The PDK used here is ASAP7 with modified .lib files: the timing, capacitance and power values were changed, while the .lef, .gds and wire RC files are unchanged. All results below are for the modified .lib, and differ from what the original PDK gives.

File: config.mk
export PLATFORM = asap7
export DESIGN_NAME = double_dabble_seq
export DESIGN_NICKNAME = d
export VERILOG_FILES = /design/src/rtl/double_dabble_seq_pkg.sv /design/src/rtl/bcd_add3.sv /design/src/rtl/double_dabble_seq.sv
export SDC_FILE = /design/constraint.sdc
export NUM_CORES = 1
export LEC_CHECK = 0
export BUFFER_PORTS_ARGS = -buffer_cell BUFx2_ASAP7_75t_R
export CORE_MARGIN = 2
export CORE_UTILIZATION = 60
export CORNER = WC
export CTS_CLUSTER_DIAMETER = 5
export DETAILED_ROUTE_END_ITERATION = 8
export PLACE_DENSITY = 0.82
export SYNTH_ARGS = -nofsm -noshare
export SYNTH_HDL_FRONTEND = slang
export SYNTH_SLANG_ARGS = --single-unit
export WC_NLDM_LIB_FILES = /design/modified/asap7sc7p5t_AO_RVT_SS_nldm_211120.lib /design/modified/asap7sc7p5t_INVBUF_RVT_SS_nldm_220122.lib /design/modified/asap7sc7p5t_OA_RVT_SS_nldm_211120.lib /design/modified/asap7sc7p5t_SIMPLE_RVT_SS_nldm_211120.lib /design/modified/asap7sc7p5t_SEQ_RVT_SS_nldm_220123.lib
File: constraint.sdc
# times in ps, capacitances in fF
create_clock -name clk -period 910 [get_ports clk]
set_input_delay 45.5 -clock clk [delete_from_list [all_inputs] [get_ports clk]]
set_output_delay 45.5 -clock clk [all_outputs]
set_load 2 [all_outputs]
File: src/rtl/double_dabble_seq_pkg.sv
// Shared definitions for the sequential binary-to-BCD converter and the
// display modules that consume its output.
//   state_t    : converter FSM states (IDLE=0, SHIFT=1, DONE=2)
//   bcd_digits : number of BCD digits needed to hold 2^w - 1, so every
//                display block sizes its digit bus the same way.
package double_dabble_seq_pkg;

   typedef enum logic [1:0] {
      IDLE  = 2'd0,
      SHIFT = 2'd1,
      DONE  = 2'd2
   } state_t;

   // floor(w * log10(2)) + 1, with log10(2) approximated as 0.30103
   function automatic int bcd_digits(input int w);
      return (w * 30103) / 100000 + 1;
   endfunction

endpackage

File: src/rtl/bcd_add3.sv
// Double-dabble digit correction: adds 3 to a BCD digit greater than 4 so
// that the following left shift carries correctly into the next digit.
//   din  : scratch digit before correction
//   dout : corrected digit (4-bit result, no carry out)
module bcd_add3 (
   input  logic [3:0] din,
   output logic [3:0] dout
);

   assign dout = (din > 4'd4) ? din + 4'd3 : din;

endmodule

File: src/rtl/double_dabble_seq.sv
// Sequential binary-to-BCD converter (shift-and-add-3, one input bit per
// clock) with optional two's-complement input and leading-zero blank flags.
// Sits between counter/RTC arithmetic and the display drivers.
//   clk       : system clock, rising edge
//   resetn    : asynchronous active-low reset
//   in_valid  : binary holds a value to convert
//   in_ready  : converter idle, next in_valid is accepted
//   binary    : value to convert, sampled only on the accept edge
//   out_valid : bcd/sign/blank hold a finished result
//   out_ready : consumer takes the result
//   bcd       : packed BCD, digit k at [4k+3:4k]
//   sign      : input was negative (only possible when SIGNED=1)
//   blank     : bit k set when digit k and all higher digits are zero
//
// state | meaning
// IDLE  | waiting for in_valid, in_ready high
// SHIFT | one magnitude bit shifted into the scratch digits per edge
// DONE  | result presented, held until out_ready
module double_dabble_seq
   import double_dabble_seq_pkg::*;
#(
   parameter int WIDTH_I = 8,
   parameter int SIGNED  = 0,
   parameter int DIGITS  = bcd_digits(WIDTH_I)
) (
   input  logic                  clk,
   input  logic                  resetn,
   input  logic                  in_valid,
   output logic                  in_ready,
   input  logic [WIDTH_I-1:0]    binary,
   output logic                  out_valid,
   input  logic                  out_ready,
   output logic [4*DIGITS-1:0]   bcd,
   output logic                  sign,
   output logic [DIGITS-1:0]     blank
);

   localparam int SW = 4 * DIGITS;
   localparam int CW = (WIDTH_I > 1) ? $clog2(WIDTH_I) : 1;
   localparam logic [CW-1:0]      CNT_INIT  = CW'(WIDTH_I - 1);
   localparam logic [CW-1:0]      CNT_ONE   = CW'(1);
   localparam logic [WIDTH_I-1:0] ONE       = WIDTH_I'(1);
   localparam logic [DIGITS-1:0]  BLANK_RST = ~DIGITS'(1);

   state_t              state;
   logic [WIDTH_I-1:0]  mag;
   logic [SW-1:0]       scratch;
   logic [CW-1:0]       cnt;
   logic                sign_r;
   logic [SW-1:0]       adj;
   logic [SW-1:0]       shifted;
   logic [DIGITS-1:0]   blank_nxt;
   logic                higher_zero;
   logic                neg_in;
   logic                unused_adj_msb;

   always @(posedge clk) begin
      assert (DIGITS >= bcd_digits(WIDTH_I))
         else $error("double_dabble_seq: DIGITS=%0d too small for WIDTH_I=%0d", DIGITS, WIDTH_I);
   end

   genvar g;
   generate
      for (g = 0; g < DIGITS; g++) begin : g_digit
         bcd_add3 u_add3 (
            .din  (scratch[4*g +: 4]),
            .dout (adj[4*g +: 4])
         );
      end
   endgenerate

   // The top scratch bit is always zero after correction because DIGITS
   // is large enough for the full input range, so it simply drops out.
   assign shifted        = {adj[SW-2:0], mag[WIDTH_I-1]};
   assign unused_adj_msb = adj[SW-1];

   assign neg_in   = (SIGNED != 0) && binary[WIDTH_I-1];
   assign in_ready = (state == IDLE);

   always_comb begin
      higher_zero = 1'b1;
      blank_nxt   = '0;
      for (int k = DIGITS - 1; k >= 1; k--) begin
         higher_zero  = higher_zero & (shifted[4*k +: 4] == 4'd0);
         blank_nxt[k] = higher_zero;
      end
   end

   always_ff @(posedge clk or negedge resetn) begin
      if (!resetn) begin
         state     <= IDLE;
         mag       <= '0;
         scratch   <= '0;
         cnt       <= '0;
         sign_r    <= 1'b0;
         out_valid <= 1'b0;
         bcd       <= '0;
         sign      <= 1'b0;
         blank     <= BLANK_RST;
      end else begin
         case (state)
            IDLE: begin
               if (in_valid) begin
                  // ~x+1 of the most negative value wraps to 2^(WIDTH_I-1),
                  // which is exactly its unsigned magnitude.
                  mag     <= neg_in ? (~binary + ONE) : binary;
                  sign_r  <= neg_in;
                  scratch <= '0;
                  cnt     <= CNT_INIT;
                  state   <= SHIFT;
               end
            end
            SHIFT: begin
               scratch <= shifted;
               mag     <= mag << 1;
               if (cnt == '0) begin
                  bcd       <= shifted;
                  sign      <= sign_r;
                  blank     <= blank_nxt;
                  out_valid <= 1'b1;
                  state     <= DONE;
               end else begin
                  cnt <= cnt - CNT_ONE;
               end
            end
            DONE: begin
               if (out_ready) begin
                  out_valid <= 1'b0;
                  state     <= IDLE;
               end
            end
            default: state <= IDLE;
         endcase
      end
   end

endmodule

File: asap7_excerpts/config.mk
# From asap7/config.mk (excerpt)
# A value set with ?= is a default, which the design's own settings replace.
export DONT_USE_CELLS          = *x1p*_ASAP7* *xp*_ASAP7*
export DONT_USE_CELLS          += SDF* ICG*
export PLACE_DENSITY ?= 0.60
export MIN_ROUTING_LAYER       ?= M2
export MIN_CLK_ROUTING_LAYER   ?= M4
export MAX_ROUTING_LAYER       ?= M7
File: asap7_excerpts/tech.lef
# From asap7/lef/asap7_tech_1x_201209.lef (excerpt)
LAYER M1
  TYPE ROUTING ;
  DIRECTION VERTICAL ;
  PITCH 0.036 ;
  WIDTH 0.018 ;
END M1
LAYER M2
  TYPE ROUTING ;
  DIRECTION HORIZONTAL ;
  WIDTH 0.018 ;
  PITCH 0.045 0.036 ;
END M2
LAYER M3
  TYPE ROUTING ;
  DIRECTION VERTICAL ;
  PITCH 0.036 ;
  WIDTH 0.018 ;
END M3
LAYER M4
  TYPE ROUTING ;
  DIRECTION HORIZONTAL ;
  PITCH 0.048 ;
  WIDTH 0.024 ;
END M4
LAYER M5
  TYPE ROUTING ;
  DIRECTION VERTICAL ;
  PITCH 0.048 ;
  WIDTH 0.024 ;
END M5
LAYER M6
  TYPE ROUTING ;
  DIRECTION HORIZONTAL ;
  PITCH 0.064 ;
  WIDTH 0.032 ;
END M6
LAYER M7
  TYPE ROUTING ;
  DIRECTION VERTICAL ;
  PITCH 0.064 ;
  WIDTH 0.032 ;
  TYPE ROUTING ;
  DIRECTION VERTICAL ;
END M7
# From asap7/lef/asap7sc7p5t_28_R_1x_220121a.lef (excerpt)
SITE asap7sc7p5t
  CLASS CORE ;
  SIZE 0.054 BY 0.270 ;
END asap7sc7p5t
File: asap7_excerpts/setRC.tcl
# From asap7/setRC.tcl (excerpt)
# Resistance in kohm and capacitance in fF, per um of wire. Final timing uses extracted values instead.
set_layer_rc -layer M2 -resistance 4.62311E-02 -capacitance 1.84542E-01
set_layer_rc -layer M3 -resistance 3.63251E-02 -capacitance 1.53955E-01
set_layer_rc -layer M4 -resistance 2.03083E-02 -capacitance 1.89434E-01
set_layer_rc -layer M5 -resistance 1.93005E-02 -capacitance 1.71593E-01
set_layer_rc -layer M6 -resistance 1.18619E-02 -capacitance 1.76146E-01
set_layer_rc -layer M7 -resistance 1.25311E-02 -capacitance 1.47030E-01
set_wire_rc -signal -resistance 3.23151E-02 -capacitance 1.73323E-01
set_wire_rc -clock -resistance 5.13971E-02 -capacitance 1.44549E-01
File: asap7_excerpts/modified/cells.lib
/* modified .lib (not the original values) */
/* An excerpt, not the whole library; the values are the modified ones that the flow read. It holds,
   for a selection of cell families, the type with the most instances after synthesis (run 1). It
   also covers part of the worst setup path after layout (run 1). Delay tables are given for some
   arcs of that path, cut to the rows and columns near its slews and loads. Of an arc's conditions,
   only those that set its delay on the path are kept. Further tables are examples, with their first
   few index points only. Units and nominal conditions, the same in each file, are given once. Other
   cells, attributes and tables are omitted. */
/* /design/modified/asap7sc7p5t_AO_RVT_SS_nldm_211120.lib (modified) */
library (asap7sc7p5t_AO_RVT_SS_nldm_211120) {
  delay_model : table_lookup;
  capacitive_load_unit (1,ff);
  leakage_power_unit : "1pW";
  time_unit : "1ps";
  voltage_unit : "1V";
  nom_voltage : 0.63;
  lu_table_template (delay_template_7x7_x1) {
    variable_1 : input_net_transition;
    variable_2 : total_output_net_capacitance;
  }
  power_lut_template (power_template_7x7_x1) {
    variable_1 : input_transition_time;
    variable_2 : total_output_net_capacitance;
  }
  cell (AOI21x1_ASAP7_75t_R) {
    area : 0.11664;
    leakage_power () {
      value : 1682.16;
    }
    pin (Y) {
      direction : output;
      function : "(!A1 * !B) + (!A2 * !B)";
      max_capacitance : 23.04;
      timing () {
        related_pin : "A1";
        timing_sense : negative_unate;
        timing_type : combinational;
        cell_rise (delay_template_7x7_x1) {
          index_1 ("5, 10, 20");
          index_2 ("0.36, 0.72");
          values ( \
            "10.84, 13.0524", \
            "11.9101, 14.1386", \
            "13.9351, 16.2724" \
          );
        }
      }
      internal_power () {
        related_pin : "B";
        when : "(!A1 * !A2)";
        rise_power (power_template_7x7_x1) {
          index_1 ("5, 10");
          index_2 ("0.36, 0.72");
          values ( \
            "0.206672, 0.209202", \
            "0.20311, 0.204452" \
          );
        }
      }
    }
    pin (A1) {
      direction : input;
      capacitance : 1.08092;
    }
    pin (A2) {
      direction : input;
      capacitance : 0.92962;
    }
    pin (B) {
      direction : input;
      capacitance : 1.11967;
    }
  }
}
/* /design/modified/asap7sc7p5t_INVBUF_RVT_SS_nldm_220122.lib (modified) */
library (asap7sc7p5t_INVBUF_RVT_SS_nldm_211120) {
  lu_table_template (delay_template_7x7_x1) {
    variable_1 : input_net_transition;
    variable_2 : total_output_net_capacitance;
  }
  cell (BUFx2_ASAP7_75t_R) {
    area : 0.0729;
    leakage_power () {
      value : 1904.76;
    }
    pin (Y) {
      direction : output;
      function : "A";
      max_capacitance : 92.16;
    }
    pin (A) {
      direction : input;
      capacitance : 0.390005;
    }
  }
  cell (BUFx6f_ASAP7_75t_R) {
    area : 0.1458;
    pin (Y) {
      direction : output;
      function : "A";
      max_capacitance : 184.32;
      timing () {
        related_pin : "A";
        timing_sense : positive_unate;
        timing_type : combinational;
        cell_rise (delay_template_7x7_x1) {
          index_1 ("160, 320");
          index_2 ("5.76, 11.52, 23.04");
          values ( \
            "53.9615, 60.3892, 72.0229", \
            "70.3996, 77.3156, 89.0914" \
          );
        }
      }
    }
    pin (A) {
      direction : input;
      capacitance : 0.861815;
    }
  }
  cell (INVx1_ASAP7_75t_R) {
    area : 0.04374;
    leakage_power () {
      value : 685.943;
    }
    pin (Y) {
      direction : output;
      function : "!A";
      max_capacitance : 46.08;
      timing () {
        related_pin : "A";
        timing_sense : negative_unate;
        timing_type : combinational;
        cell_fall (delay_template_7x7_x1) {
          index_1 ("80, 160, 320");
          index_2 ("5.76, 11.52");
          values ( \
            "75.4531, 109.911", \
            "104.147, 147.348", \
            "143.456, 204.615" \
          );
        }
      }
    }
    pin (A) {
      direction : input;
      capacitance : 0.584554;
    }
  }
}
/* /design/modified/asap7sc7p5t_OA_RVT_SS_nldm_211120.lib (modified) */
library (asap7sc7p5t_OA_RVT_SS_nldm_211120) {
  lu_table_template (delay_template_7x7_x1) {
    variable_1 : input_net_transition;
    variable_2 : total_output_net_capacitance;
  }
  power_lut_template (power_template_7x7_x1) {
    variable_1 : input_transition_time;
    variable_2 : total_output_net_capacitance;
  }
  cell (OA21x2_ASAP7_75t_R) {
    area : 0.10206;
    pin (Y) {
      direction : output;
      function : "(A1 * B) + (A2 * B)";
      max_capacitance : 92.16;
      timing () {
        related_pin : "B";
        timing_sense : positive_unate;
        timing_type : combinational;
        when : "(A1 * !A2)";
        cell_rise (delay_template_7x7_x1) {
          index_1 ("10, 20, 40, 80");
          index_2 ("1.44, 2.88");
          values ( \
            "26.1883, 30.8145", \
            "28.1904, 32.8254", \
            "32.15, 36.7823", \
            "38.7533, 43.5206" \
          );
        }
      }
    }
    pin (A1) {
      direction : input;
      capacitance : 0.569436;
    }
    pin (A2) {
      direction : input;
      capacitance : 0.602646;
    }
    pin (B) {
      direction : input;
      capacitance : 0.590085;
    }
  }
  cell (OAI21x1_ASAP7_75t_R) {
    area : 0.11664;
    leakage_power () {
      value : 1126.43;
    }
    pin (Y) {
      direction : output;
      function : "(!A1 * !A2) + (!B)";
      max_capacitance : 46.08;
      internal_power () {
        related_pin : "B";
        when : "(!A1 * A2)";
        rise_power (power_template_7x7_x1) {
          index_1 ("5, 10");
          index_2 ("0.72, 1.44, 2.88");
          values ( \
            "0.34101, 0.345277, 0.349021", \
            "0.334949, 0.339206, 0.345243" \
          );
        }
      }
    }
    pin (A1) {
      direction : input;
      capacitance : 1.14135;
    }
    pin (A2) {
      direction : input;
      capacitance : 0.970547;
    }
    pin (B) {
      direction : input;
      capacitance : 1.29599;
    }
  }
}
/* /design/modified/asap7sc7p5t_SIMPLE_RVT_SS_nldm_211120.lib (modified) */
library (asap7sc7p5t_SIMPLE_RVT_SS_nldm_211120) {
  lu_table_template (delay_template_7x7_x1) {
    variable_1 : input_net_transition;
    variable_2 : total_output_net_capacitance;
  }
  cell (AND2x2_ASAP7_75t_R) {
    area : 0.08748;
    leakage_power () {
      value : 2461.72;
    }
    pin (Y) {
      direction : output;
      function : "(A * B)";
      max_capacitance : 92.16;
      timing () {
        related_pin : "A";
        timing_sense : positive_unate;
        timing_type : combinational;
        cell_rise (delay_template_7x7_x1) {
          index_1 ("5, 10, 20");
          index_2 ("1.44, 2.88, 5.76");
          values ( \
            "30.8814, 37.0735, 47.9796", \
            "32.4376, 38.6267, 49.5404", \
            "35.2965, 41.4662, 52.3766" \
          );
        }
      }
    }
    pin (A) {
      direction : input;
      capacitance : 0.443021;
    }
    pin (B) {
      direction : input;
      capacitance : 0.485484;
    }
  }
  cell (NAND2x1_ASAP7_75t_R) {
    area : 0.08748;
    leakage_power () {
      value : 1009.7;
    }
    pin (Y) {
      direction : output;
      function : "(!A) + (!B)";
      max_capacitance : 46.08;
      timing () {
        related_pin : "A";
        timing_sense : negative_unate;
        timing_type : combinational;
        cell_rise (delay_template_7x7_x1) {
          index_1 ("40, 80, 160");
          index_2 ("2.88, 5.76, 11.52, 23.04");
          values ( \
            "58.5432, 83.8904, 135.298, 238.039", \
            "78.2894, 105.206, 156.768, 258.865", \
            "106.517, 143.041, 198.903, 301.412" \
          );
        }
      }
    }
    pin (A) {
      direction : input;
      capacitance : 0.739919;
    }
    pin (B) {
      direction : input;
      capacitance : 0.739555;
    }
  }
  cell (NOR2x1_ASAP7_75t_R) {
    area : 0.08748;
    leakage_power () {
      value : 1095.55;
    }
    pin (Y) {
      direction : output;
      function : "(!A * !B)";
      max_capacitance : 46.08;
      timing () {
        related_pin : "A";
        timing_sense : negative_unate;
        timing_type : combinational;
        cell_rise (delay_template_7x7_x1) {
          index_1 ("5, 10");
          index_2 ("0.72, 1.44");
          values ( \
            "17.5703, 23.4294", \
            "19.6268, 25.5294" \
          );
        }
      }
    }
    pin (A) {
      direction : input;
      capacitance : 0.911999;
    }
    pin (B) {
      direction : input;
      capacitance : 0.926984;
    }
  }
  cell (OR3x1_ASAP7_75t_R) {
    area : 0.08748;
    leakage_power () {
      value : 721.044;
    }
    pin (Y) {
      direction : output;
      function : "(A) + (B) + (C)";
      max_capacitance : 46.08;
      timing () {
        related_pin : "C";
        timing_sense : positive_unate;
        timing_type : combinational;
        cell_rise (delay_template_7x7_x1) {
          index_1 ("20, 40");
          index_2 ("0.72, 1.44, 2.88");
          values ( \
            "37.987, 45.2594, 59.2116", \
            "47.0293, 54.3453, 68.3413" \
          );
        }
      }
    }
    pin (A) {
      direction : input;
      capacitance : 0.455819;
    }
    pin (B) {
      direction : input;
      capacitance : 0.424049;
    }
    pin (C) {
      direction : input;
      capacitance : 0.424482;
    }
  }
  cell (TIEHIx1_ASAP7_75t_R) {
    area : 0.04374;
    leakage_power () {
      value : 0.688397;
    }
    pin (H) {
      direction : output;
      function : "1";
    }
  }
  cell (XNOR2x2_ASAP7_75t_R) {
    area : 0.16038;
    leakage_power () {
      value : 2033.58;
    }
    pin (Y) {
      direction : output;
      function : "(A * B) + (!A * !B)";
      max_capacitance : 92.16;
      timing () {
        related_pin : "A";
        timing_sense : positive_unate;
        timing_type : combinational;
        when : "B";
        cell_rise (delay_template_7x7_x1) {
          index_1 ("5, 10");
          index_2 ("1.44, 2.88");
          values ( \
            "34.4817, 40.8453", \
            "35.9127, 42.2786" \
          );
        }
      }
    }
    pin (A) {
      direction : input;
      capacitance : 0.739797;
    }
    pin (B) {
      direction : input;
      capacitance : 0.704209;
    }
  }
}
/* /design/modified/asap7sc7p5t_SEQ_RVT_SS_nldm_220123.lib (modified) */
library (asap7sc7p5t_SEQ_RVT_SS_nldm_220123) {
  lu_table_template (delay_template_7x7) {
    variable_1 : input_net_transition;
    variable_2 : total_output_net_capacitance;
  }
  power_lut_template (passive_power_template_7x1) {
    variable_1 : input_transition_time;
  }
  cell (DFFASRHQNx1_ASAP7_75t_R) {
    area : 0.37908;
    leakage_power () {
      value : 2162.37;
    }
    pin (QN) {
      direction : output;
      function : "IQN";
      max_capacitance : 46.08;
      timing () {
        related_pin : "CLK";
        timing_sense : non_unate;
        timing_type : rising_edge;
        cell_rise (delay_template_7x7) {
          index_1 ("40, 80");
          index_2 ("5.76, 11.52, 23.04, 46.08");
          values ( \
            "100.203, 129.732, 186.227, 298.259", \
            "108.488, 138.01, 194.494, 306.642" \
          );
        }
      }
    }
    pin (CLK) {
      direction : input;
      capacitance : 0.386244;
      internal_power () {
        when : "(!D * !RESETN * !SETN * !QN)";
        rise_power (passive_power_template_7x1) {
          index_1 ("5, 10");
          values ( \
            "0.23774, 0.23598" \
          );
        }
      }
    }
    pin (D) {
      direction : input;
      capacitance : 0.469752;
    }
    pin (RESETN) {
      direction : input;
      capacitance : 0.626582;
    }
    pin (SETN) {
      direction : input;
      capacitance : 0.913505;
    }
    ff (IQN,IQNN) {
      clear : "!SETN";
      clocked_on : "CLK";
      next_state : "!D";
      preset : "!RESETN";
    }
  }
}
The following results are with the modified .lib, not the original.
# The excerpt's cells in the synthesized netlist (run 1)
# synth_cells_by_type
lib_cell,count,total_area_um2
DFFASRHQNx1,40,15.163
INVx1,23,1.006
BUFx2,19,1.385
AOI21x1,15,1.750
OAI21x1,15,1.750
NAND2x1,11,0.962
OR3x1,11,0.962
OA21x2,9,0.919
AND2x2,5,0.437
NOR2x1,5,0.437
XNOR2x2,2,0.321
BUFx6f,1,0.146
TIEHIx1,1,0.044
other types (18),56,6.707
total,213,31.989

# Slew, load and delay along the final worst setup path (run 1)
# Loads are pin plus wire capacitance. Wire resistance can move a delay away from a plain table lookup.
# layout_launch
kind,register to register
launch_clk_at_ps,66.0
# layout_path_arcs
lib_cell,pins,edge_in_out,input_wire_delay_ps,input_transition_ps,load_fF,arc_delay_ps,t_out_ps
DFFASRHQNx1,CLK -> QN,rise -> rise,0.0,43.1,12.26,133.0,199.0
INVx1,A -> Y,rise -> fall,0.8,150.5,5.93,101.8,301.7
NAND2x1,A -> Y,fall -> rise,0.3,115.2,11.05,170.3,472.3
BUFx6f,A -> Y,rise -> rise,1.1,256.4,9.01,67.2,540.6
OR3x1,C -> Y,rise -> rise,0.2,32.6,0.69,43.4,584.2
OA21x2,B -> Y,rise -> rise,0.1,22.9,0.56,25.9,610.2
# layout_capture
arrival_ps,610.2
t_required_ps,956.5
path_slack_ps,346.4

The following results are with the modified .lib, not the original.
==> results.md, run 1 <==
### Floorplan
- 30 — I/O pin total
- 0.630 — starting density of the core
- 128 µm² — total die area
- 26 — Core Rows
- 11.3 µm — y dimension of the die
- 50.8 µm² — Core Box Area
- 11.3 µm — die width

### STA
- 256 ps — measured slew at the worst slew-check pin
- 564 ps — Final min period
- 7.71 ps — Max Clock Skew
- 0 — Final setup violation count
- 0.199 — max_slew headroom
- 0 ps — TNS Setup
- 8.73 ps — Min Hold Slack
- 0 — hold violation total from the final report
- 346 ps — post-route worst setup slack
- 0.619 — share of the clock period used by the worst path after layout
- 1770 MHz — peak clock frequency supported by timing
- no — setup repair after global routing missed its margin
- 0 — pins over their slew limit

### Power
- 6730 nW/µm² — total power divided by cell area
- 236 nW — Leak
- 0.00150 V — worst IR drop on VDD

### Worst hold path
- in -> reg — hold crit path type

### Finish
- 0 — total inserted antenna cells
- 35.9 µm² — final instance area
- 278 — Final #Nets
- 0.277 — share of cells above drive strength 1
- 12.4% — area growth from synthesis to layout
- DFFASRHQNx1_ASAP7_75t_R (40), TIEHIx1_ASAP7_75t_R (40), BUFx2_ASAP7_75t_R (33) — commonest cells after routing, fill and taps aside
- 268 — number of fill cells

### Clock network
- 2 — deepest clock path buffer count
- 43 ps — Reg clk slew, reported paths
- done — clock tree from TritonCTS
- 2 — htree depth
- 5 — Num CTS Buffers
- 0 — # Post-CTS Setup Buffers
- 40 — clock sink count
- 69 ps — clock latency on the worst-skew pair
- 0 — hold-fix buffers at CTS
- 0 — number of gates resized after cts
- BUFx2_ASAP7_75t_R — Root Driver

### Global routing
- 0 — grt ovf
- 1888 — via count of the first global-routing pass
- 0.0202 — M4 track demand over resource in global routing
- 0.114 — GRT M3 Usage
- 0.0555 — all-layer global routing usage
- 41 — pin count of the biggest net entering global routing
- 909 µm — wire length of the first global-routing pass
- M2 — Most Crowded Layer GR
- 0.117 — GRT M2 Usage

### Drt
- 79 — First DRT Iteration DRCs
- 59 µm — routed length on M4
- 0 — Final ANT Viol Nets
- 0 — DRC
- 183 µm — M2 routed wirelength after detailed routing
- 289 µm — M3 Wirelength
- 560 µm — routed wire length
- 1.76 µm — wire length per cell
- 6.57 — via count normalized by instance count
- 4 — Initial DRT Pass Iterations
- 2095 — Via Count

### Worst setup path
- 610 ps — signal arrival time at the worst endpoint
- register — element type at the critical path end
- reg -> reg — worst setup path class
- 14 — maximum fanout count along the critical path
- register — kind of start point of the critical path
- 957 ps — required time of the critical path

### Synthesis
- 31 — distinct cell type count of the synthesized netlist
- 40 — flip-flop and latch count after synthesis
- 0.474 — register area share after synthesis
- 32.0 µm² — mapped cell area
- 213 — Cells after Synth
- 1 — synthesis warning total
- 0.150 µm² — mean area per synthesized cell

### Placement
- 356 ps — pre-CTS setup slack
- 0.551 — Placer Congestion
- 35.4 µm² — total placed instance area
- 418 µm — Detail Placement HPWL
- 27 — number of I/O port buffers

### Run
- 0 — MaxCap Viol Count

### Run status
- completed — outcome

[registers in the layout, indices dropped and copies added, names as in the netlist]
register,flops
state,2
mag,8
cnt,3
out_valid,1
scratch,12
blank,2
bcd,12
[cell usage after synthesis (all sizes together)]
cell,count,area share
OA21,9,0.029
OAI21,15,0.055
DFFASRHQN,40,0.47
AND4,1,0.0036
OA211,12,0.044
BUF,23,0.067
TIEHI,1,0.0014
AO22,1,0.0041
NAND3,1,0.0050
OAI22,9,0.041
INV,24,0.037
AOI21,15,0.055
NOR2,5,0.014
TIELO,1,0.0014
NAND2,11,0.030
AO32,1,0.0036
OR3,11,0.030
XNOR2,2,0.010
OR4,1,0.0036
AND5,1,0.0036
AO21,12,0.033
AND2,9,0.033
OR5,1,0.0036
OR2,2,0.0055
AND3,5,0.014
[power by group]
group          internal, W  switching, W
combinational    0.0000704     0.0000562
sequential       0.0000729     0.0000237
clock           0.00000648     0.0000120
total             0.000150     0.0000919
[path summary, 6_finish.rpt]
path	from	end	slack, ps	depth (start not counted)
min in group asynchronous	resetn	scratch[0]	20	1
hold / removal	binary[0]	mag[0]	9	2
hold reg to reg	bcd[1]	bcd[1]	62	1
max in group asynchronous	resetn	blank[1]	804	1
setup / recovery	state[0]	cnt[1]	346	5
setup reg to reg	state[0]	cnt[1]	346	5
[through the flow]
stage	std cells	utilization	power (W)
finish	319	0.708	0.000242
global route	319	0.708	0.000251
CTS	319	0.708	0.000242
detailed placement	311	0.696	0.000225
global placement	311	0.696	0.000223
floorplan	253	-	0.000212
[area by class of cell]
class,instances,area (µm²),area share
tap,52,1.52,0.0422
timing repair buffer,29,2.26,0.0629
multi-input combinational,124,13.4,0.373
tie,42,1.84,0.0511
inverter,24,1.20,0.0333
clock buffer,6,0.437,0.0122
clock inverter,2,0.131,0.00365
sequential,40,15.2,0.422
[per-layer routing]
metal  up-vias  part of all wire
M7           -                 0
M5           0             0.050
M2        1144              0.33
M6           0                 0
M1         778                 -
M3         142              0.52
M4          31              0.11
[kinds of logic (layout without fill, tap and decap cells)]
family	count (synthesis)	after routing	share of synthesized area
AO/OA/AOI/OAI	74	74	0.263
AND/OR/NAND/NOR	48	48	0.145
buffers and inverters	47	61	0.104
flip-flops	40	40	0.474
other	2	42	0.00273
XOR/XNOR	2	2	0.0100
[critical path, stage by stage (launching register included)]
cell	delay (ps)
DFFASRHQNx1_ASAP7_75t_R	133
INVx1_ASAP7_75t_R	102
NAND2x1_ASAP7_75t_R	170
BUFx6f_ASAP7_75t_R	67
OR3x1_ASAP7_75t_R	43
OA21x2_ASAP7_75t_R	26
(Power assumes the default switching activity.)
==> run 2, diff against run 1 <==
CORE_UTILIZATION = 58   (was 60)
PLACE_DENSITY = 0.8   (was 0.82)
clock period = 580 ps   (was 910 ps; I/O delays follow)
The following results are with the modified .lib, not the original.
==> run 2 against run 1 <==
Effect of this change: clock power is 76% higher; global-route usage is 0.34 points lower; register-to-register slack got worse by 250 ps; total power increased by 60%; critical endpoint is now bcd[9]; flip-flop and latch count is the same; worst setup slack lost 250 ps; sequential share of layout area shrank 1.2 points; first-iteration DRC count down 30%; largest cell class unchanged; sequential power up 53%.
==> results.md, run 2 (synthesized netlist as in run 1, its figures left out) <==
### Finish
- 0.717 — final cell utilization of the core, +0.00996
- 0.303 — share of cells above drive strength 1, +0.0261
- 275 — number of fill cells, +2.6%
- 288 — Final #Nets, +3.6%
- 0 — total inserted antenna cells, unchanged
- DFFASRHQNx1_ASAP7_75t_R (40), TIEHIx1_ASAP7_75t_R (40), BUFx2_ASAP7_75t_R (39) — commonest cells after routing, fill and taps aside
- 15.6% — area growth from synthesis to layout
- bcd (12), scratch (12), mag (8) — top flop regs
- 329 — Final Non-Filler Cells, +3.1%

### Global routing
- 1906 — via count of the first global-routing pass, +0.95%
- 0.0522 — all-layer global routing usage, -0.00337
- 0 — grt ovf, unchanged
- 913 µm — wire length of the first global-routing pass, +0.44%
- 41 — pin count of the biggest net entering global routing, unchanged

### Worst setup path
- register — element type at the critical path end
- 530 ps — signal arrival time at the worst endpoint, -80 ps
- register — kind of start point of the critical path
- 17 — maximum fanout count along the critical path, +3
- reg -> reg — worst setup path class
- 626 ps — required time of the critical path, -331 ps

### Clock network
- 0 — # Post-CTS Setup Buffers, unchanged
- 40 — clock sink count, unchanged
- 2 — htree depth, unchanged
- 5 — Num CTS Buffers, unchanged
- 2 — deepest clock path buffer count, unchanged
- BUFx2_ASAP7_75t_R — Root Driver
- done — clock tree from TritonCTS
- 68 ps — clock latency on the worst-skew pair, about the same
- 1 — hold-fix buffers at CTS, +1
- 47 ps — Reg clk slew, reported paths, +4 ps
- 0 — number of gates resized after cts, unchanged

### Floorplan
- 30 — I/O pin total, unchanged
- 131 µm² — total die area, +2.2%
- 11.4 µm — die width, +1.1%
- 0.620 — starting density of the core, -0.00926
- 26 — Core Rows, unchanged
- 51.6 µm² — Core Box Area, +1.5%
- 11.4 µm — y dimension of the die, +1.1%

### Placement
- 27 — number of I/O port buffers, unchanged
- 0.536 — Placer Congestion, -2.6%
- 415 µm — Detail Placement HPWL, -0.86%
- 314 — Cell Count Post-Placement, +0.96%

### Power
- 10500 nW/µm² — total power divided by cell area, +56%
- 0.383 — power share of the sequential group, -0.016
- 0.00245 V — worst IR drop on VDD, +64%
- 0.084 — clock share of power, +0.007
- 0.000244 W — Internal, +63%
- 258 nW — Leak, +9.3%
- 0.000144 W — Sw Pwr, +56%
- 0.371 — switching part of the total power, -0.00907
- 0.533 — proportion of power drawn by combinational gates, +0.009

### Worst hold path
- in -> async — hold crit path type

### Drt
- 0 — DRC, unchanged
- 0 — Final ANT Viol Nets, unchanged
- 558 µm — routed wire length, -0.36%
- 2119 — Via Count, +1.1%
- 55 — First DRT Iteration DRCs, -30%
- 1.70 µm — wire length per cell, -3.4%
- 3 — Initial DRT Pass Iterations, -1
- 6.44 — via count normalized by instance count, -1.9%

### STA
- 0 — hold violation total from the final report, unchanged
- no — setup repair after global routing missed its margin
- 6.15 ps — Max Clock Skew, -1.56 ps
- 0 — Final setup violation count, unchanged
- 0.293 — max_slew headroom, +0.0948
- 484 ps — Final min period, -79.7 ps
- 0 — pins over their slew limit, unchanged
- 2070 MHz — peak clock frequency supported by timing, +16%
- 226 ps — measured slew at the worst slew-check pin, -30.3 ps
- 0.834 — share of the clock period used by the worst path after layout, +0.215
- 0 ps — TNS Setup, unchanged

### Run
- 0 — MaxCap Viol Count, unchanged

### Run status
- completed — outcome

[run 2: per-layer routing]
metal	part of all wire	track usage	wire length [µm]
M7	0	0	0
M2	0.36	0.115	201
M5	0.048	0.0190	27
M6	0	0	0
M3	0.50	0.103	277
M4	0.091	0.0176	51
[run 2: area by class of cell]
type	instances	area (µm²)	area share
tap	52	1.52	0.0410
sequential	40	15.2	0.410
tie	42	1.84	0.0497
multi-input combinational	124	13.4	0.362
clock inverter	1	0.0729	0.00197
timing repair buffer	39	3.21	0.0867
clock buffer	7	0.598	0.0162
inverter	24	1.20	0.0323
[run 2: worst paths after layout]
kind / start / endpoint / slack (ps) / depth (start not counted)
max: state[1] / bcd[9] / 96 / 5
min: resetn / scratch[6] / 7 / 1
max reg2reg: state[1] / bcd[9] / 96 / 5
min reg2reg: bcd[1] / bcd[1] / 62 / 1
max in group asynchronous: resetn / blank[2] / 483 / 1
min in group clk: out_ready / state[1] / 9 / 3
[run 2: metrics by stage]
stage	hold WS, ps	power, W	cell area [µm²]	setup slack (ps)
floorplan	-3.56	0.000332	33.7	213
global placement	62.4	0.000355	35.8	106
detailed placement	62.8	0.000357	35.8	102
CTS	0.0241	0.000389	36.6	94.8
global route	3.97	0.000402	37.0	80.4
finish	7.16	0.000388	37.0	96.1
[run 2: power by group through the flow]
stage | logic [W] | clock network [W] | registers (W)
after CTS | 0.000208 | 0.0000331 | 0.000148
after detailed placement | 0.000207 | 0 | 0.000150
after global placement | 0.000205 | 0 | 0.000150
final | 0.000207 | 0.0000326 | 0.000148
after global routing | 0.000216 | 0.0000353 | 0.000151
after floorplan | 0.000202 | 0 | 0.000130
[run 2: critical path, stage by stage, from the launching register on]
cell and delay [ps]:
DFFASRHQNx1_ASAP7_75t_R 137, INVx11_ASAP7_75t_R 39, OR5x1_ASAP7_75t_R 143, BUFx6f_ASAP7_75t_R 50, OR3x1_ASAP7_75t_R 76, OAI21x1_ASAP7_75t_R 13
==> run 3, diff against run 2 <==
CORE_UTILIZATION = 53   (was 58)
PLACE_DENSITY = 0.77   (was 0.8)
clock period = 420 ps   (was 580 ps; I/O delays follow)
The following results are with the modified .lib, not the original.
==> run 3 against run 2 <==
Effect of this change: the flow now finishes with violations (hold timing); maximum frequency increased by 18%; first-iteration DRC count is 5.5% lower; count of clock-buffer cells in the layout is 1 lower; sequential share of layout area is 0.73 points lower; total power is 39% higher; global-route usage down 0.27 points; utilization is 6.8 points lower; critical path depth stayed put; die area is 6.1% higher; register-to-register slack got worse by 86 ps.
==> results.md, run 3 (synthesized netlist as in run 1, its figures left out) <==
### Run status
- complete, but fails checks — outcome
- hold timing — violated checks

### Power
- 14300 nW/µm² — total power divided by cell area, +36%
- 0.369 — switching part of the total power, -0.00200
- 0.555 — proportion of power drawn by combinational gates, +0.022
- 271 nW — Leak, +5.0%
- 0.071 — clock share of power, -0.013
- 0.374 — power share of the sequential group, -0.009
- 0.00324 V — worst IR drop on VDD, +32%
- 0.000339 W — Internal, +39%
- 0.000198 W — Sw Pwr, +38%

### Drt
- 0 — DRC, unchanged
- 52 — First DRT Iteration DRCs, -5.5%
- 1.65 µm — wire length per cell, -2.7%
- 6.40 — via count normalized by instance count, -0.60%
- 2 — Initial DRT Pass Iterations, -1
- 558 µm — routed wire length, unchanged
- 0 — Final ANT Viol Nets, unchanged
- 2164 — Via Count, +2.1%

### STA
- 2440 MHz — peak clock frequency supported by timing, +18%
- 0 — Final setup violation count, unchanged
- 6.18 ps — Max Clock Skew, +0.0294 ps
- 0 — pins over their slew limit, unchanged
- 410 ps — Final min period, -73.7 ps
- 0.977 — share of the clock period used by the worst path after layout, +0.142
- 237 ps — measured slew at the worst slew-check pin, +10.4 ps
- no — setup repair after global routing missed its margin
- 9.77 ps — post-route worst setup slack, -86.3 ps
- 0.261 — max_slew headroom, -0.0325
- -3.69 ps — Min Hold Slack, -10.9 ps
- 4 — hold violation total from the final report, +4
- 0 ps — TNS Setup, unchanged

### Worst setup path
- 19 — maximum fanout count along the critical path, +2
- register — element type at the critical path end
- 467 ps — required time of the critical path, -159 ps
- reg -> reg — worst setup path class
- 457 ps — signal arrival time at the worst endpoint, -73 ps
- register — kind of start point of the critical path

### Clock network
- 46 ps — Reg clk slew, reported paths, about the same
- 5 — Num CTS Buffers, unchanged
- 68 ps — clock latency on the worst-skew pair, about the same
- 40 — clock sink count, unchanged
- BUFx2_ASAP7_75t_R — Root Driver
- done — clock tree from TritonCTS
- 2 — deepest clock path buffer count, unchanged
- 2 — htree depth, unchanged

### Finish
- 0.316 — share of cells above drive strength 1, +0.0124
- BUFx2_ASAP7_75t_R — most frequent standard cell in the layout excluding fill and tap cells
- BUFx2_ASAP7_75t_R (42), DFFASRHQNx1_ASAP7_75t_R (40), TIEHIx1_ASAP7_75t_R (40) — commonest cells after routing, fill and taps aside
- 294 — Final #Nets, +2.1%
- 0 — total inserted antenna cells, unchanged
- bcd (12), scratch (12), mag (8) — top flop regs
- 17.7% — area growth from synthesis to layout

### Global routing
- 908 µm — wire length of the first global-routing pass, -0.55%
- 41 — pin count of the biggest net entering global routing, unchanged
- 1980 — via count of the first global-routing pass, +3.9%
- 0 — grt ovf, unchanged
- 0.0495 — all-layer global routing usage, -0.00269

### Worst hold path
- in -> async — hold crit path type

### Floorplan
- 0.552 — starting density of the core, -0.0687
- 30 — I/O pin total, unchanged
- 11.8 µm — die width, +3.0%
- 11.8 µm — y dimension of the die, +3.0%
- 58.0 µm² — Core Box Area, +12%
- 138 µm² — total die area, +6.1%
- 28 — Core Rows, +7.7%

### Placement
- 403 µm — Detail Placement HPWL, -2.9%
- 0.540 — Placer Congestion, +0.62%
- 13.2 ps — pre-CTS setup slack, -89.2 ps
- 27 — number of I/O port buffers, unchanged

### Run
- 0 — MaxCap Viol Count, unchanged

## run 3: cell types whose count changed in the layout (fill, tap and decap cells not counted)
cell	before	now
BUFx4f_ASAP7_75t_R	2	0
BUFx2_ASAP7_75t_R	39	42
INVx2_ASAP7_75t_R	0	1
INVx3_ASAP7_75t_R	1	0
BUFx6f_ASAP7_75t_R	5	9
## run 3: power groups by stage
stage / Sequential (W) / Combinational [W] / Clock, W
floorplan: 0.000180 / 0.000279 / 0
global placement: 0.000204 / 0.000296 / 0
detailed placement: 0.000204 / 0.000298 / 0
CTS: 0.000201 / 0.000300 / 0.0000385
global route: 0.000204 / 0.000312 / 0.0000419
finish: 0.000201 / 0.000298 / 0.0000382
## run 3: repair_timing
| item | 4_1_cts | 5_1_grt |
|---|---|---|
| hold endpoints to repair | 8 | 1 |
| hold buffers | 8 | 1 |
| resized for setup | 0 | 0 |
| setup buffers | 0 | 0 |
## run 3: final timing paths
kind	from	end	slack, ps	depth (start not counted)
max in group asynchronous	resetn	blank[2]	333	1
min in group clk	binary[0]	mag[0]	7	3
min reg2reg	bcd[1]	bcd[1]	62	1
max	state[1]	bcd[5]	10	5
min	resetn	bcd[0]	-4	1
max reg2reg	state[1]	bcd[5]	10	5
## run 3: stage by stage
step | std cells | hold slack (ps) | utilization | total power, W | cell area (µm²)
floorplan | 253 | -11.6 | - | 0.000459 | 33.7
global placement | 322 | 60.1 | 0.630 | 0.000500 | 36.5
detailed placement | 322 | 60.2 | 0.630 | 0.000502 | 36.5
CTS | 337 | 3.47 | 0.648 | 0.000539 | 37.6
global route | 338 | 1.48 | 0.650 | 0.000558 | 37.7
finish | 338 | -3.69 | 0.650 | 0.000537 | 37.7
## run 3: critical path: stages, from the launching register on
cell and delay [ps]:
DFFASRHQNx1_ASAP7_75t_R 106, INVx11_ASAP7_75t_R 32, OR5x1_ASAP7_75t_R 115, BUFx6f_ASAP7_75t_R 44, OR3x1_ASAP7_75t_R 77, OAI21x1_ASAP7_75t_R 13
## run 3: layout make-up
class,instances,area (µm²)
Inverter,24,1.20
Tap cell,56,1.63
Tie cell,42,1.84
Clock buffer,6,0.437
Multi-Input combinational cell,124,13.4
Timing Repair Buffer,45,3.94
Sequential cell,40,15.2
Clock inverter,1,0.0583
Fill cell,314,20.3
## run 3: metal layers
metal	routed length [µm]	GRT usage
M5	26	0.0176
M2	203	0.107
M4	43	0.0157
M3	284	0.100
M6	0	0
M7	0	0
